File: config.mk
export PLATFORM = ihp-sg13g2
export DESIGN_NAME = mask_grant_drain
export DESIGN_NICKNAME = d
export VERILOG_FILES = /design/src/rtl/mask_grant_drain.sv
export SDC_FILE = /design/constraint.sdc
export NUM_CORES = 1
export LEC_CHECK = 0
export BUFFER_PORTS_ARGS = -buffer_cell sg13g2_buf_1
export CORE_MARGIN = 20
export CORE_UTILIZATION = 50
export DETAILED_ROUTE_END_ITERATION = 8
export GPL_TIMING_DRIVEN = 0
export PLACE_DENSITY = 0.76
export RECOVER_POWER = 50
export SYNTH_ARGS = -nofsm -noshare
export SYNTH_HDL_FRONTEND = slang
export SYNTH_SLANG_ARGS = --single-unit
File: constraint.sdc
create_clock -name clk -period 1.78 [get_ports clk]
set_clock_uncertainty 0.05 [all_clocks]
set_input_delay 0.356 -clock clk [delete_from_list [all_inputs] [get_ports clk]]
set_output_delay 0.356 -clock clk [all_outputs]
set_load 0.02 [all_outputs]
File: src/rtl/mask_grant_drain.sv
// mask_grant_drain: latches one request mask, then hands out its set bits
// lowest-index-first, at most GRANT_WIDTH per beat, until the mask is empty.
// Each granted bit lands in the output slot equal to its rank, which is the
// number of still-pending bits below it.
module mask_grant_drain #(
  parameter int NUM_INPUT   = 8,
  parameter int GRANT_WIDTH = 2,
  parameter int IDX_SIZE    = $clog2(NUM_INPUT)
) (
  input  logic                            clk,
  input  logic                            rst_n,
  input  logic                            in_valid,
  output logic                            in_ready,
  input  logic [NUM_INPUT-1:0]            in_mask,
  output logic                            out_valid,
  input  logic                            out_ready,
  output logic [NUM_INPUT-1:0]            out_grant,
  output logic [GRANT_WIDTH*IDX_SIZE-1:0] out_idx,
  output logic [GRANT_WIDTH-1:0]          out_idx_valid,
  output logic                            out_last
);

  // Popcounts never exceed NUM_INPUT, so this width cannot overflow.
  localparam int CW = $clog2(NUM_INPUT + 1);
  localparam logic [CW-1:0] GW_C = CW'(GRANT_WIDTH);

  typedef enum logic {
    IDLE  = 1'b0,
    DRAIN = 1'b1
  } state_t;

  state_t                          r_state;
  state_t                          w_state_next;
  logic [NUM_INPUT-1:0]            r_pending;
  logic [NUM_INPUT-1:0]            w_pending_next;
  logic [CW-1:0]                   w_rank [NUM_INPUT];
  logic [CW-1:0]                   w_total;
  logic [NUM_INPUT-1:0]            w_grant;
  logic [GRANT_WIDTH*IDX_SIZE-1:0] w_idx;
  logic [GRANT_WIDTH-1:0]          w_idx_valid;
  logic                            w_drain;
  logic                            w_last;

  function automatic logic [CW-1:0] popcnt(input logic [NUM_INPUT-1:0] v);
    logic [CW-1:0] s;
    s = '0;
    for (int j = 0; j < NUM_INPUT; j++) begin
      s = s + CW'(v[j]);
    end
    return s;
  endfunction

  assign w_drain = (r_state == DRAIN);
  assign w_total = popcnt(r_pending);
  assign w_last  = w_drain && (w_total <= GW_C);

  // Per-bit rank and grant: a pending bit is granted while its rank fits a slot.
  for (genvar gi = 0; gi < NUM_INPUT; gi++) begin : g_rank
    localparam logic [NUM_INPUT-1:0] LOW_MASK = NUM_INPUT'((64'd1 << gi) - 64'd1);
    assign w_rank[gi]  = popcnt(r_pending & LOW_MASK);
    assign w_grant[gi] = w_drain && r_pending[gi] && (w_rank[gi] < GW_C);
  end

  // Per-slot index: slot k carries the pending bit whose rank equals k.
  for (genvar gk = 0; gk < GRANT_WIDTH; gk++) begin : g_slot
    logic [IDX_SIZE-1:0] w_slot;

    // Select the one pending bit of rank gk; empty slots stay at zero.
    always_comb begin
      w_slot = '0;
      for (int i = 0; i < NUM_INPUT; i++) begin
        if (w_drain && r_pending[i] && (w_rank[i] == CW'(gk))) begin
          w_slot = IDX_SIZE'(i);
        end
      end
    end

    assign w_idx[gk*IDX_SIZE +: IDX_SIZE] = w_slot;
    assign w_idx_valid[gk]                = w_drain && (w_total > CW'(gk));
  end

  // State and pending mask; reset discards any partially drained mask.
  always_ff @(posedge clk or negedge rst_n) begin
    if (!rst_n) begin
      r_state   <= IDLE;
      r_pending <= '0;
    end else begin
      r_state   <= w_state_next;
      r_pending <= w_pending_next;
    end
  end

  // Next state: accept a non-empty mask in IDLE, retire granted bits on transfer.
  always_comb begin
    w_state_next   = r_state;
    w_pending_next = r_pending;
    case (r_state)
      IDLE: begin
        if (in_valid && (in_mask != '0)) begin
          w_pending_next = in_mask;
          w_state_next   = DRAIN;
        end
      end
      DRAIN: begin
        if (out_ready) begin
          w_pending_next = r_pending & ~w_grant;
          if (w_last) begin
            w_state_next = IDLE;
          end
        end
      end
      default: w_state_next = IDLE;
    endcase
  end

  assign in_ready      = !w_drain;
  assign out_valid     = w_drain;
  assign out_grant     = w_grant;
  assign out_idx       = w_idx;
  assign out_idx_valid = w_idx_valid;
  assign out_last      = w_last;

endmodule

File: ihp-sg13g2_excerpts/config.mk
# Some lines of ihp-sg13g2/config.mk
# A value set with ?= is a default, which the design's own settings replace.
export DONT_USE_CELLS += \
sg13g2_lgcp_1 \
sg13g2_sighold \
sg13g2_slgcp_1 \
sg13g2_dfrbp_2
export MIN_ROUTING_LAYER    ?= Metal2
export MAX_ROUTING_LAYER    ?= Metal5
File: ihp-sg13g2_excerpts/tech.lef
# Some lines of ihp-sg13g2/lef/sg13g2_tech.lef
LAYER Metal1
  TYPE ROUTING ;
  DIRECTION HORIZONTAL ;
  PITCH 0.42 ;
  WIDTH 0.16 ;
END Metal1
LAYER Metal2
  TYPE ROUTING ;
  DIRECTION VERTICAL ;
  PITCH 0.48 ;
  WIDTH 0.20 ;
END Metal2
LAYER Metal3
  TYPE ROUTING ;
  DIRECTION HORIZONTAL ;
  PITCH 0.42 ;
  WIDTH 0.20 ;
END Metal3
LAYER Metal4
  TYPE ROUTING ;
  DIRECTION VERTICAL ;
  PITCH 0.48 ;
  WIDTH 0.20 ;
END Metal4
LAYER Metal5
  TYPE ROUTING ;
  DIRECTION HORIZONTAL ;
  PITCH 0.42 ;
  WIDTH 0.20 ;
END Metal5
# Some lines of ihp-sg13g2/lef/sg13g2_stdcell.lef
SITE CoreSite
  CLASS CORE ;
  SIZE 0.48 BY 3.78 ;
END CoreSite
File: ihp-sg13g2_excerpts/setRC.tcl
# Some lines of ihp-sg13g2/setRC.tcl
# Resistance in kohm and capacitance in pF, per um of wire. Final timing uses extracted values instead.
set_layer_rc -layer Metal2 -resistance 2.53519E-03 -capacitance 1.69121E-04
set_layer_rc -layer Metal3 -resistance 1.54329E-03 -capacitance 1.82832E-04
set_layer_rc -layer Metal4 -resistance 6.31424E-04 -capacitance 1.66454E-04
set_layer_rc -layer Metal5 -resistance 6.84051E-04 -capacitance 8.57431E-05
set_wire_rc -signal -resistance 2.07259E-03 -capacitance 1.73072E-04
set_wire_rc -clock -resistance 2.48603E-03 -capacitance 1.44812E-04
File: ihp-sg13g2_excerpts/cells.lib
/* Parts of the Liberty data used for synthesis and timing (excerpt, values as in the source).
   Cells: for some kinds of gate, the type with the most total area after synthesis of the first
   run. Some cells of the worst setup path after layout of the first run are included. Some of that
   path's arcs have their delay table, with only the index points near the path's slews and loads.
   The other tables are samples, cut to their first index points. Everything else is left out. */
/* ihp-sg13g2/lib/sg13g2_stdcell_typ_1p20V_25C.lib */
library (sg13g2_stdcell_typ_1p20V_25C) {
  delay_model : table_lookup;
  capacitive_load_unit (1,pf);
  leakage_power_unit : "1pW";
  time_unit : "1ns";
  voltage_unit : "1V";
  nom_temperature : 25;
  nom_voltage : 1.2;
  operating_conditions (sg13g2_stdcell_typ_1p20V_25C) {
    process : 1;
    temperature : 25;
    voltage : 1.2;
  }
  lu_table_template (TIMING_DELAY_7x7ds1) {
    variable_1 : input_net_transition;
    variable_2 : total_output_net_capacitance;
  }
  power_lut_template (passive_POWER_7x1ds1) {
    variable_1 : input_transition_time;
  }
  cell (sg13g2_a21oi_1) {
    area : 9.072;
    cell_leakage_power : 114.477;
    pin (Y) {
      direction : "output";
      function : "!((A1*A2)+B1)";
    }
    pin (A1) {
      direction : "input";
      capacitance : 0.00301392;
      rise_capacitance : 0.00298592;
      fall_capacitance : 0.00304192;
    }
    pin (A2) {
      direction : "input";
      capacitance : 0.00304949;
      rise_capacitance : 0.00309582;
      fall_capacitance : 0.00300316;
    }
    pin (B1) {
      direction : "input";
      capacitance : 0.00287829;
      rise_capacitance : 0.0029488;
      fall_capacitance : 0.00280779;
    }
  }
  cell (sg13g2_buf_1) {
    area : 7.2576;
    pin (X) {
      direction : "output";
      function : "A";
      timing () {
        related_pin : "A";
        timing_sense : positive_unate;
        timing_type : combinational;
        cell_fall (TIMING_DELAY_7x7ds1) {
          index_1 ("0.0186, 0.0966");
          index_2 ("0.001, 0.0234, 0.039");
          values ( \
            "0.0526983, 0.107891, 0.142774", \
            "0.0854813, 0.142136, 0.177085" \
          );
        }
      }
    }
    pin (A) {
      direction : "input";
      capacitance : 0.00226339;
      rise_capacitance : 0.00229273;
      fall_capacitance : 0.00223405;
    }
  }
  cell (sg13g2_dfrbpq_1) {
    area : 48.9888;
    cell_leakage_power : 510.516;
    pin (Q) {
      direction : "output";
      function : "IQ";
      timing () {
        related_pin : "CLK";
        timing_sense : non_unate;
        timing_type : rising_edge;
        cell_fall (TIMING_DELAY_7x7ds1) {
          index_1 ("0.0186, 0.0966, 0.174");
          index_2 ("0.001, 0.0234");
          values ( \
            "0.154285, 0.209118", \
            "0.191894, 0.246853", \
            "0.217177, 0.272107" \
          );
        }
      }
    }
    pin (CLK) {
      direction : "input";
      capacitance : 0.00276968;
      rise_capacitance : 0.00296935;
      fall_capacitance : 0.00253673;
      internal_power () {
        rise_power (passive_POWER_7x1ds1) {
          index_1 ("0.0186, 0.0966");
          values ( \
            "0.0110468, 0.0106605" \
          );
        }
      }
    }
    pin (D) {
      direction : "input";
      capacitance : 0.00141962;
      rise_capacitance : 0.00140953;
      fall_capacitance : 0.00142972;
    }
    pin (RESET_B) {
      direction : "input";
      capacitance : 0.00508666;
      rise_capacitance : 0.00509659;
      fall_capacitance : 0.00507838;
    }
    ff (IQ,IQN) {
      clear : "RESET_B'";
      clocked_on : "CLK";
      next_state : "D";
    }
  }
  cell (sg13g2_nand3_1) {
    area : 9.072;
    pin (Y) {
      direction : "output";
      function : "!(A*B*C)";
      timing () {
        related_pin : "A";
        timing_sense : negative_unate;
        timing_type : combinational;
        cell_rise (TIMING_DELAY_7x7ds1) {
          index_1 ("0.0186, 0.0966");
          index_2 ("0.001, 0.0234");
          values ( \
            "0.0256186, 0.0893872", \
            "0.0492942, 0.132368" \
          );
        }
      }
    }
    pin (A) {
      direction : "input";
      capacitance : 0.00287977;
      rise_capacitance : 0.00291574;
      fall_capacitance : 0.0028438;
    }
    pin (B) {
      direction : "input";
      capacitance : 0.00300949;
      rise_capacitance : 0.00311491;
      fall_capacitance : 0.00290407;
    }
    pin (C) {
      direction : "input";
      capacitance : 0.00297917;
      rise_capacitance : 0.00310025;
      fall_capacitance : 0.00285809;
    }
  }
  cell (sg13g2_nor4_1) {
    area : 10.8864;
    pin (Y) {
      direction : "output";
      function : "!(A+B+C+D)";
      timing () {
        related_pin : "B";
        timing_sense : negative_unate;
        timing_type : combinational;
        cell_rise (TIMING_DELAY_7x7ds1) {
          index_1 ("0.0186, 0.0966, 0.174");
          index_2 ("0.001, 0.0234");
          values ( \
            "0.110973, 0.377816", \
            "0.136035, 0.404107", \
            "0.152795, 0.425111" \
          );
        }
      }
    }
    pin (A) {
      direction : "input";
      capacitance : 0.00298675;
      rise_capacitance : 0.0029524;
      fall_capacitance : 0.00302109;
    }
    pin (B) {
      direction : "input";
      capacitance : 0.003003;
      rise_capacitance : 0.00299387;
      fall_capacitance : 0.00301212;
    }
    pin (C) {
      direction : "input";
      capacitance : 0.00297233;
      rise_capacitance : 0.00298617;
      fall_capacitance : 0.00295848;
    }
    pin (D) {
      direction : "input";
      capacitance : 0.00283259;
      rise_capacitance : 0.00292446;
      fall_capacitance : 0.00274073;
    }
  }
  cell (sg13g2_o21ai_1) {
    area : 9.072;
    cell_leakage_power : 126.64;
    pin (Y) {
      direction : "output";
      function : "!((A1+A2)*B1)";
    }
    pin (A1) {
      direction : "input";
      capacitance : 0.00337155;
      rise_capacitance : 0.00346418;
      fall_capacitance : 0.00327892;
    }
    pin (A2) {
      direction : "input";
      capacitance : 0.0033406;
      rise_capacitance : 0.00352754;
      fall_capacitance : 0.00315366;
    }
    pin (B1) {
      direction : "input";
      capacitance : 0.00320963;
      rise_capacitance : 0.00329962;
      fall_capacitance : 0.00311964;
    }
  }
  cell (sg13g2_or4_1) {
    area : 14.5152;
    pin (X) {
      direction : "output";
      function : "(A+B+C+D)";
      timing () {
        related_pin : "D";
        timing_sense : positive_unate;
        timing_type : combinational;
        cell_rise (TIMING_DELAY_7x7ds1) {
          index_1 ("0.0186, 0.0966, 0.174");
          index_2 ("0.001, 0.0234, 0.039");
          values ( \
            "0.0574762, 0.123888, 0.167365", \
            "0.0945454, 0.161884, 0.205527", \
            "0.11793, 0.186683, 0.230225" \
          );
        }
      }
    }
    pin (A) {
      direction : "input";
      capacitance : 0.00258785;
      rise_capacitance : 0.00260102;
      fall_capacitance : 0.00257468;
    }
    pin (B) {
      direction : "input";
      capacitance : 0.00249715;
      rise_capacitance : 0.00253225;
      fall_capacitance : 0.00246206;
    }
    pin (C) {
      direction : "input";
      capacitance : 0.00246439;
      rise_capacitance : 0.00251537;
      fall_capacitance : 0.00241342;
    }
    pin (D) {
      direction : "input";
      capacitance : 0.00238229;
      rise_capacitance : 0.00248657;
      fall_capacitance : 0.00227801;
    }
  }
  cell (sg13g2_xnor2_1) {
    area : 14.5152;
    cell_leakage_power : 194.767;
    pin (Y) {
      direction : "output";
      function : "!(A^B)";
    }
    pin (A) {
      direction : "input";
      capacitance : 0.00562179;
      rise_capacitance : 0.00565498;
      fall_capacitance : 0.0055886;
    }
    pin (B) {
      direction : "input";
      capacitance : 0.00508831;
      rise_capacitance : 0.00510961;
      fall_capacitance : 0.00506701;
    }
  }
}
Use of the excerpt's cells after synthesis of the first run
Instances and area
  dfrbpq_1: number 9, area of all instances 440.9 um2
  a21oi_1: number 18, area of all instances 163.3 um2
  o21ai_1: number 16, area of all instances 145.2 um2
  xnor2_1: number 8, area of all instances 116.1 um2
  nand3_1: number 9, area of all instances 81.6 um2
  buf_1: number 11, area of all instances 79.8 um2
  nor4_1: number 5, area of all instances 54.4 um2
  or4_1: number 1, area of all instances 14.5 um2
  types not in the excerpt (18): number 97, area of all instances 910.6 um2
  total: number 174, area of all instances 2006.5 um2

Slew, load and delay along the final worst setup path of the first run
Extracted parasitics: loads include the wires, and delays are computed at the effective capacitance, not at the whole load.
Launch
  kind: flip-flop to output port
  clock arrival at the launching flip-flop: 0.1573 ns
Arcs
  dfrbpq_1: timing arc CLK->Q, transitions rise->fall, input wire delay 0.0000 ns, input transition 0.0503 ns, load 0.0027 pF, cell delay 0.1737 ns, arrival at the output 0.3310 ns
  buf_1: timing arc A->X, transitions fall->fall, input wire delay 0.0000 ns, input transition 0.0190 ns, load 0.0080 pF, cell delay 0.0700 ns, arrival at the output 0.4010 ns
  buf_2: timing arc A->X, transitions fall->fall, input wire delay 0.0000 ns, input transition 0.0336 ns, load 0.0339 pF, cell delay 0.1120 ns, arrival at the output 0.5131 ns
  buf_1: timing arc A->X, transitions fall->fall, input wire delay 0.0005 ns, input transition 0.0640 ns, load 0.0146 pF, cell delay 0.1057 ns, arrival at the output 0.6194 ns
  buf_2: timing arc A->X, transitions fall->fall, input wire delay 0.0001 ns, input transition 0.0543 ns, load 0.0388 pF, cell delay 0.1284 ns, arrival at the output 0.7479 ns
  nor4_1: timing arc B->Y, transitions fall->rise, input wire delay 0.0006 ns, input transition 0.0720 ns, load 0.0047 pF, cell delay 0.1725 ns, arrival at the output 0.9209 ns
  or4_1: timing arc D->X, transitions rise->rise, input wire delay 0.0000 ns, input transition 0.1457 ns, load 0.0162 pF, cell delay 0.1558 ns, arrival at the output 1.0767 ns
  nand4_1: timing arc B->Y, transitions rise->fall, input wire delay 0.0002 ns, input transition 0.0775 ns, load 0.0053 pF, cell delay 0.1258 ns, arrival at the output 1.2028 ns
  buf_2: timing arc A->X, transitions fall->fall, input wire delay 0.0000 ns, input transition 0.1046 ns, load 0.0149 pF, cell delay 0.1188 ns, arrival at the output 1.3216 ns
  nand3_1: timing arc A->Y, transitions fall->rise, input wire delay 0.0003 ns, input transition 0.0371 ns, load 0.0044 pF, cell delay 0.0416 ns, arrival at the output 1.3635 ns
  buf_2: timing arc A->X, transitions rise->rise, input wire delay 0.0000 ns, input transition 0.0456 ns, load 0.0234 pF, cell delay 0.1033 ns, arrival at the output 1.4669 ns
End of the path
  arrival: 1.4672 ns
  data required time: 1.3740 ns
  slack: -0.0932 ns

==> results of run 1 <==
==> per-layer routing <==
metal	GRT usage	share of wire
Metal2	0.223	0.50
Metal3	0.108	0.40
Metal4	0.00229	0.10
Metal5	0	0
==> cells in the mapped netlist <==
library cell / n / area share
a21o_1: 5 / 0.032
a21oi_1: 18 / 0.081
a221oi_1: 2 / 0.014
a22oi_1: 5 / 0.027
and2_1: 12 / 0.054
and3_1: 3 / 0.019
and4_1: 4 / 0.029
buf_1: 11 / 0.040
buf_8: 1 / 0.012
dfrbpq_1: 9 / 0.22
inv_1: 10 / 0.027
nand2_1: 13 / 0.047
nand2b_1: 6 / 0.027
nand3_1: 9 / 0.041
nand3b_1: 3 / 0.019
nand4_1: 5 / 0.027
nor2_1: 13 / 0.047
nor2b_1: 3 / 0.014
nor3_1: 4 / 0.018
nor4_1: 5 / 0.027
o21ai_1: 16 / 0.072
or2_1: 6 / 0.027
or3_1: 1 / 0.0063
or4_1: 1 / 0.0072
xnor2_1: 8 / 0.058
xor2_1: 1 / 0.0072
==> critical path, delay by kind of cell, from the launching register on <==
kind | cells | cell delay [ns]
flops | 1 | 0.17
simple gates | 4 | 0.50
buf+inv | 6 | 0.64
==> per-stage QoR <==
step	utilization	hold slack (ns)	setup WS, ns	setup TNS (ns)
after floorplan	-	0.366	-0.0273	-0.0844
after global placement	0.586	0.410	-0.391	-2.79
after detailed placement	0.613	0.489	-0.352	-2.52
after CTS	0.693	0.306	-0.106	-0.966
after global routing	0.707	0.302	-0.239	-2.30
final	0.707	0.316	-0.0932	-0.672
==> registers in the layout, summed over array words and instances, names as in the netlist <==
name,count
r_pending,8
out_valid,1
==> repair_timing <==
item / 4_1_cts / 5_1_grt
setup buffers: 20 / 4
pin swaps: 14 / 11
endpoints found under the setup margin: 12 / 14
resized for setup: 28 / 14
==> worst max-delay path by stage <==
stage,start,to,slack [ns],cells past startpoint
after CTS,r_pending[1]$_DFFE_PN0P_,out_idx[2],-0.11,9
after global routing,r_pending[2]$_DFFE_PN0P_,out_idx[5],-0.24,9
after floorplan,r_pending[1]$_DFFE_PN0P_,out_idx[4],-0.03,7
after detailed placement,r_pending[1]$_DFFE_PN0P_,out_idx[4],-0.35,9
final,r_pending[3]$_DFFE_PN0P_,out_idx[5],-0.09,10
after global placement,r_pending[1]$_DFFE_PN0P_,out_idx[4],-0.39,8
==> kinds of logic (layout without fill, tap and decap cells) <==
family          after synthesis  count (layout)  share of synthesized area
simple gates                 88              88                      0.410
buf+inv                      22              93                     0.0787
compound gates               46              46                      0.227
flops                         9               9                      0.220
xor+xnor                      9               9                     0.0651
==> area by class of cell <==
class	count	area, sq um
repair buffers	68	599
plain buffers	11	79.8
fillers	211	1110
clock inverters	1	5.44
inverters	10	54.4
multi-input cells	143	1480
flip-flops and latches	9	445
clock buffers	3	27.2
==> flow_metrics.env, run 1 <==
export IMPL_grt_first_pass_wirelength_microns=9250
export IMPL_clock_latency_ns=0.16
export IMPL_max_clock_path_buffers=2
export IMPL_cpMostUsedCell="buf_2"
export IMPL_cts_tree="built"
export IMPL_fin_nets=258
export IMPL_crit_path_top_delay_cell="dfrbpq_1"
export IMPL_synth_seq_area_share=0.220
export IMPL_wl_metal4_microns=616
export IMPL_portBuffers=30
export IMPL_cp_max_fo=8
export IMPL_numCtsBuffers=3
export IMPL_dp_cells=218
export IMPL_cts_hold_buf=0
export IMPL_ys_ff_latch=9
export IMPL_drive_above_1_share=0.176
export IMPL_rr_endpoint="out_valid$_DFF_PN0_"
export IMPL_drt_iter0_drc=137
export IMPL_io_pins=31
export IMPL_fp_dieArea_sq_um=10700
export IMPL_tightestPinTransition_ns=0.301
export IMPL_wl_metal3_microns=2340
export IMPL_worstPathCellList="buf_1 -> buf_2 -> buf_1 -> buf_2 -> nor4_1 -> or4_1 -> nand4_1 -> buf_2 -> nand3_1 -> buf_2"
export IMPL_core_sq_um=3800
export IMPL_finalHoldViolCount=0
export IMPL_setup_ws_ns=-0.0932
export IMPL_antenna_found_initial=0
export IMPL_die_x_microns=103
export IMPL_area_delta_synth_final_pct=34.0
export IMPL_crit_path_end_kind="primary output"
export IMPL_cts_sinks=9
export IMPL_drt_wl_total_microns=5890
export IMPL_gp_congestion=0.510
export IMPL_grtUsageTotal=0.0791
export IMPL_violations="negative setup slack"
export IMPL_layout_commonest_cell="buf_1"
export IMPL_setup_violations=11
export IMPL_wl_metal2_microns=2940
export IMPL_period_share=1.05
export IMPL_start_util=0.528
export IMPL_htree_levels=1
export IMPL_avgSynthCellArea_sq_um=11.5
export IMPL_max_stage_delay_ns=0.17
export IMPL_tapCellCount=0
export IMPL_worstPathArrival_ns=1.47
export IMPL_avgViaCountPerCell=6.46
export IMPL_rows=16
export IMPL_maxSlewViolCount=0
export IMPL_instances_no_fill=245
export IMPL_grt_start_max_net_pins=9
export IMPL_routedWlPerCell_microns=24.0
export IMPL_design_area_sq_um=2690
export IMPL_most_common_layout_cells="56 x buf_1, 21 x buf_2, 16 x o21ai_1, 14 x a21oi_1"
export IMPL_vias=1582
export IMPL_postRouteAntennaNets=0
export IMPL_drv_cap=0
export IMPL_syn_num_nets=186
export IMPL_grt_ovfl_total=0
export IMPL_drv_fanout=0
export IMPL_syn_cell_area_sq_um=2010
export IMPL_hold_class="input pin to asynchronous set/reset pin"
export IMPL_rsz0062_at_grt="yes"
export IMPL_ys_warnings_count=1
export IMPL_finalCriticalPeriod_ns=1.87
export IMPL_dpl_hpwl_microns=4450
export IMPL_r2r_cells=16
export IMPL_drc=0
export IMPL_slew_headroom=0.880
export IMPL_grt_pass1_vias=1425
export IMPL_synth_cell_types=26
export IMPL_root_buffer="buf_2"
export IMPL_r2r_slack_ns=-0.05
export IMPL_fp_dieH_microns=103
export IMPL_diodes=0
export IMPL_synthCells=174
export IMPL_status="complete, but fails checks"
export IMPL_criticalPathCategory="register to primary output"
export IMPL_clk_pin_slew_ns=0.06
export IMPL_fmax_ghz=0.534
export IMPL_r2r_start="r_pending[2]$_DFFE_PN0P_"
export IMPL_drt_pass1_iterations=4
export IMPL_placed_cell_area_sq_um=2330
export IMPL_cp_start_kind="register"
export IMPL_crit_required_ns=1.37
Power of run 1 is left out: the tool's default activity adds up to more than one toggle a clock period on the data nets, which glitch-free logic cannot reach.
==> inputs of run 2 (changes only) <==
Settings changed: PLACE_DENSITY 0.76 to not set, PLACE_DENSITY_LB_ADDON set to 0.2.
==> run 2 against run 1 <==
The flow still finishes with violations (negative setup slack). Cell area shrank 2.4%. Critical path depth shrank 1. Sequential share of layout area grew 0.34 points. Via count shrank 4.1%. First-iteration DRC count shrank 5.1%. Cell count shrank 1.2%. Global-route usage shrank 0.52 points. Core utilization shrank 1.7 points.
==> flow_metrics.env, run 2 (synthesis results as in run 1) <==
export IMPL_status="complete, but fails checks"
export IMPL_violations="negative setup slack"
export IMPL_gp_congestion=0.509
export IMPL_period_share=1.05
export IMPL_die_x_microns=103
export IMPL_drv_fanout=0
export IMPL_setup_violations=10
export IMPL_finalCriticalPeriod_ns=1.87
export IMPL_avgViaCountPerCell=6.27
export IMPL_dp_slack_ns=-0.339
export IMPL_grt_first_pass_wirelength_microns=8910
export IMPL_rsz0062_at_grt="yes"
export IMPL_maxSlewViolCount=0
export IMPL_numCtsBuffers=3
export IMPL_grt_pass1_vias=1407
export IMPL_worstPathArrival_ns=1.47
export IMPL_layout_commonest_cell="buf_1"
export IMPL_fillers=219
export IMPL_setup_ws_ns=-0.0947
export IMPL_grtUsageTotal=0.0739
export IMPL_drt_iter0_drc=130
export IMPL_fp_dieH_microns=103
export IMPL_max_clock_path_buffers=2
export IMPL_core_sq_um=3800
export IMPL_tightestPinTransition_ns=0.309
export IMPL_fin_nets=255
export IMPL_postRouteAntennaNets=0
export IMPL_final_seq_area_sq_um=443
export IMPL_fp_dieArea_sq_um=10700
export IMPL_holdWs_ns=0.316
export IMPL_routedWlPerCell_microns=23.7
export IMPL_antenna_found_initial=0
export IMPL_most_common_layout_cells="56 x buf_1, 20 x buf_2, 16 x o21ai_1, 15 x a21oi_1"
export IMPL_start_util=0.528
export IMPL_io_pins=31
export IMPL_slew_headroom=0.877
export IMPL_grt_start_max_net_pins=9
export IMPL_finalHoldViolCount=0
export IMPL_design_area_sq_um=2620
export IMPL_cp_start_kind="register"
export IMPL_crit_required_ns=1.37
export IMPL_criticalPathCategory="register to primary output"
export IMPL_clock_latency_ns=0.16
export IMPL_hold_class="input pin to register"
export IMPL_area_delta_synth_final_pct=30.7
export IMPL_diodes=0
export IMPL_clk_pin_slew_ns=0.06
export IMPL_drt_pass1_iterations=4
export IMPL_largest_register="r_pending"
export IMPL_drt_wl_total_microns=5730
export IMPL_drv_cap=0
export IMPL_dpl_hpwl_microns=4440
export IMPL_placed_cell_area_sq_um=2330
export IMPL_tapCellCount=0
export IMPL_grt_ovfl_total=0
export IMPL_htree_levels=1
export IMPL_cts_sinks=9
export IMPL_instances_no_fill=242
export IMPL_drc=0
export IMPL_vias=1517
export IMPL_dp_cells=218
export IMPL_largest_register_ffs=8
export IMPL_portBuffers=30
export IMPL_multiInputGateArea_sq_um=1470
export IMPL_root_buffer="buf_2"
export IMPL_cts_tree="built"
export IMPL_cp_max_fo=5
export IMPL_drive_above_1_share=0.149
export IMPL_rows=16
export IMPL_fmax_ghz=0.533
export IMPL_crit_path_end_kind="primary output"
## run 2: worst paths after layout
check | endpoint | start | slack (ns) | cells after the start
worst max-delay path | out_last | r_pending[2]$_DFFE_PN0P_ | -0.09 | 9
worst min-delay path | r_pending[5]$_DFFE_PN0P_ | in_mask[5] | 0.32 | 3
worst max register to register | r_pending[7]$_DFFE_PN0P_ | r_pending[2]$_DFFE_PN0P_ | 0.28 | 9
worst min register to register | r_pending[0]$_DFFE_PN0P_ | r_pending[0]$_DFFE_PN0P_ | 0.52 | 4
max in group asynchronous | r_pending[4]$_DFFE_PN0P_ | rst_n | 1.05 | 2
min in group asynchronous | r_pending[5]$_DFFE_PN0P_ | rst_n | 0.33 | 1
## run 2: timing repair
item	CTS	global route
resized for setup	23	11
setup buffers	15	8
hold buffers	0	0
pin swaps	8	13
setup endpoints to repair	12	12
## run 2: layer usage
| layer | wire [microns] | GRT usage | share of wire | vias up |
|---|---|---|---|---|
| Metal1 | - | - | - | 759 |
| Metal2 | 3070 | 0.201 | 0.54 | 688 |
| Metal3 | 2260 | 0.105 | 0.39 | 70 |
| Metal4 | 391 | 0.00275 | 0.068 | 0 |
| Metal5 | 0 | 0 | 0 | - |
## run 2: critical path, stage by stage (launching register included)
cell and delay, ns:
dfrbpq_2 0.21, xnor2_1 0.14, xnor2_1 0.16, xnor2_1 0.15
buf_2 0.13, buf_2 0.11, or2_1 0.11, nand3_1 0.10
a21oi_1 0.10, buf_2 0.11
## run 2: cell type report
class / instances / share of cell area
clock buffers: 3 / 0.0104
repair buffers: 65 / 0.206
inverters: 10 / 0.0207
clock inverters: 1 / 0.00207
plain buffers: 11 / 0.0311
multi-input cells: 143 / 0.561
flip-flops and latches: 9 / 0.169
## run 2: per-stage QoR
| stage | utilization | TNS (ns) |
|---|---|---|
| after floorplan | - | -0.0844 |
| after global placement | 0.586 | -2.83 |
| after detailed placement | 0.613 | -2.52 |
| after CTS | 0.672 | -0.804 |
| after global routing | 0.690 | -1.89 |
| final | 0.690 | -0.620 |
Power of run 2 is left out for the same reason.
==> inputs of run 3 (changes only) <==
Settings changed: CORE_AREA set to 20 20 83 86, CORE_MARGIN 20 to not set, CORE_UTILIZATION 50 to not set, DIE_AREA set to 0 0 103 106.
Clock period 1.78 ns to 1.95 ns, I/O delays scaled along.
==> run 3 against run 2 <==
The flow now finishes without violations. Die area is 2.2% higher. Global-route usage is 0.26 points higher. Clock-buffer cell count stayed put. Via count increased by 2.3%. Register-to-register slack better by 0.17 ns. Non-clock buffer count fell by 4. Critical path depth is the same. Cell area is 3.5% lower. Critical path type unchanged.
==> flow_metrics.env, run 3 (synthesis results as in run 1) <==
export IMPL_die_x_microns=103
export IMPL_crit_path_end_kind="primary output"
export IMPL_drt_wl_total_microns=5850
export IMPL_fp_dieH_microns=106
export IMPL_max_clock_path_buffers=2
export IMPL_dpl_hpwl_microns=4570
export IMPL_layout_commonest_cell="buf_1"
export IMPL_cts_hold_buf=0
export IMPL_avgViaCountPerCell=6.52
export IMPL_drt_iter0_drc=133
export IMPL_cp_start_kind="register"
export IMPL_core_sq_um=3770
export IMPL_hold_class="input pin to asynchronous set/reset pin"
export IMPL_r2r_slack_ns=0.45
export IMPL_status="complete, no violations"
export IMPL_antenna_found_initial=0
export IMPL_largest_register="r_pending"
export IMPL_drive_above_1_share=0.122
export IMPL_grt_start_max_net_pins=9
export IMPL_area_delta_synth_final_pct=26.2
export IMPL_tapCellCount=0
export IMPL_post_route_util=0.671
export IMPL_numCtsBuffers=3
export IMPL_postRouteAntennaNets=0
export IMPL_clk_pin_slew_ns=0.06
export IMPL_cts_sinks=9
export IMPL_setup_violations=0
export IMPL_worstPathArrival_ns=1.49
export IMPL_finalHoldViolCount=0
export IMPL_instances_no_fill=238
export IMPL_slew_headroom=0.882
export IMPL_maxSlewViolCount=0
export IMPL_dp_cells=218
export IMPL_cp_max_fo=5
export IMPL_finalCriticalPeriod_ns=1.93
export IMPL_fin_nets=251
export IMPL_cts_tree="built"
export IMPL_criticalPathCategory="register to primary output"
export IMPL_drc=0
export IMPL_io_pins=31
export IMPL_clock_latency_ns=0.16
export IMPL_fmax_ghz=0.518
export IMPL_grt_ovfl_total=0
export IMPL_r2r_cells=10
export IMPL_rows=16
export IMPL_vias=1552
export IMPL_routedWlPerCell_microns=24.6
export IMPL_most_common_layout_cells="52 x buf_1, 21 x buf_2, 18 x a21oi_1, 16 x o21ai_1, 13 x nand2_1"
export IMPL_root_buffer="buf_2"
export IMPL_drv_cap=0
export IMPL_gp_congestion=0.515
export IMPL_crit_required_ns=1.51
export IMPL_period_share=0.989
export IMPL_cp_startpoint="r_pending[1]$_DFFE_PN0P_"
export IMPL_grt_pass1_vias=1451
export IMPL_rr_endpoint="out_valid$_DFF_PN0_"
export IMPL_r2r_start="r_pending[1]$_DFFE_PN0P_"
export IMPL_grt_first_pass_wirelength_microns=9310
export IMPL_htree_levels=1
export IMPL_largest_register_ffs=8
export IMPL_rsz0062_at_grt="yes"
export IMPL_portBuffers=30
export IMPL_setup_worst_path_end="out_idx[5]"
export IMPL_diodes=0
export IMPL_drt_pass1_iterations=4
export IMPL_tightestPinTransition_ns=0.296
export IMPL_placed_cell_area_sq_um=2330
export IMPL_grtUsageTotal=0.0765
export IMPL_fp_dieArea_sq_um=10900
export IMPL_drv_fanout=0
export IMPL_design_area_sq_um=2530
export IMPL_start_util=0.532
[run 3: critical path, cell delays in order, from the launching register on]
cell	delay, ns
dfrbpq_2	0.22
xnor2_1	0.14
xnor2_1	0.18
buf_2	0.15
nor4_1	0.05
or4_1	0.26
nand4_1	0.07
buf_2	0.09
nand3_1	0.07
buf_2	0.11
[run 3: repair_timing]
action | 4_1_cts | 5_1_grt
pin swaps | 8 | 8
setup endpoints to repair | 11 | 12
hold endpoints to repair | 0 | 0
gates resized for setup | 16 | 10
setup buffers | 12 | 5
[run 3: final cells by class]
cell class	instances	area [sq um]
repair buffers	61	490
clock inverters	1	5.44
plain buffers	11	79.8
inverters	10	54.4
fillers	217	1240
clock buffers	3	27.2
flip-flops and latches	9	445
multi-input cells	143	1430
[run 3: worst min-delay path by stage]
stage / start / end / depth (start not counted) / slack, ns
detailed placement: r_pending[7]$_DFFE_PN0P_ / r_pending[7]$_DFFE_PN0P_ / 4 / 0.49
CTS: rst_n / r_pending[5]$_DFFE_PN0P_ / 1 / 0.35
global placement: r_pending[7]$_DFFE_PN0P_ / r_pending[7]$_DFFE_PN0P_ / 3 / 0.41
global route: rst_n / r_pending[5]$_DFFE_PN0P_ / 1 / 0.34
floorplan: r_pending[7]$_DFFE_PN0P_ / r_pending[7]$_DFFE_PN0P_ / 3 / 0.37
finish: rst_n / r_pending[5]$_DFFE_PN0P_ / 1 / 0.35
[run 3: metal layers]
| metal | track usage | vias to the layer above | routed length [microns] |
|---|---|---|---|
| Metal4 | 0.00736 | 2 | 630 |
| Metal5 | 0 | - | 19 |
| Metal3 | 0.0981 | 113 | 2210 |
| Metal2 | 0.221 | 689 | 3000 |
| Metal1 | - | 748 | - |
[run 3: metrics by stage]
step | hold slack (ns) | setup TNS, ns | setup slack, ns
final | 0.354 | 0 | 0.0212
after detailed placement | 0.493 | -1.51 | -0.255
after CTS | 0.352 | -0.0323 | -0.0143
after global placement | 0.410 | -1.56 | -0.250
after global routing | 0.341 | -0.513 | -0.0849
after floorplan | 0.366 | 0 | 0.0684
Power of run 3 is left out for the same reason.
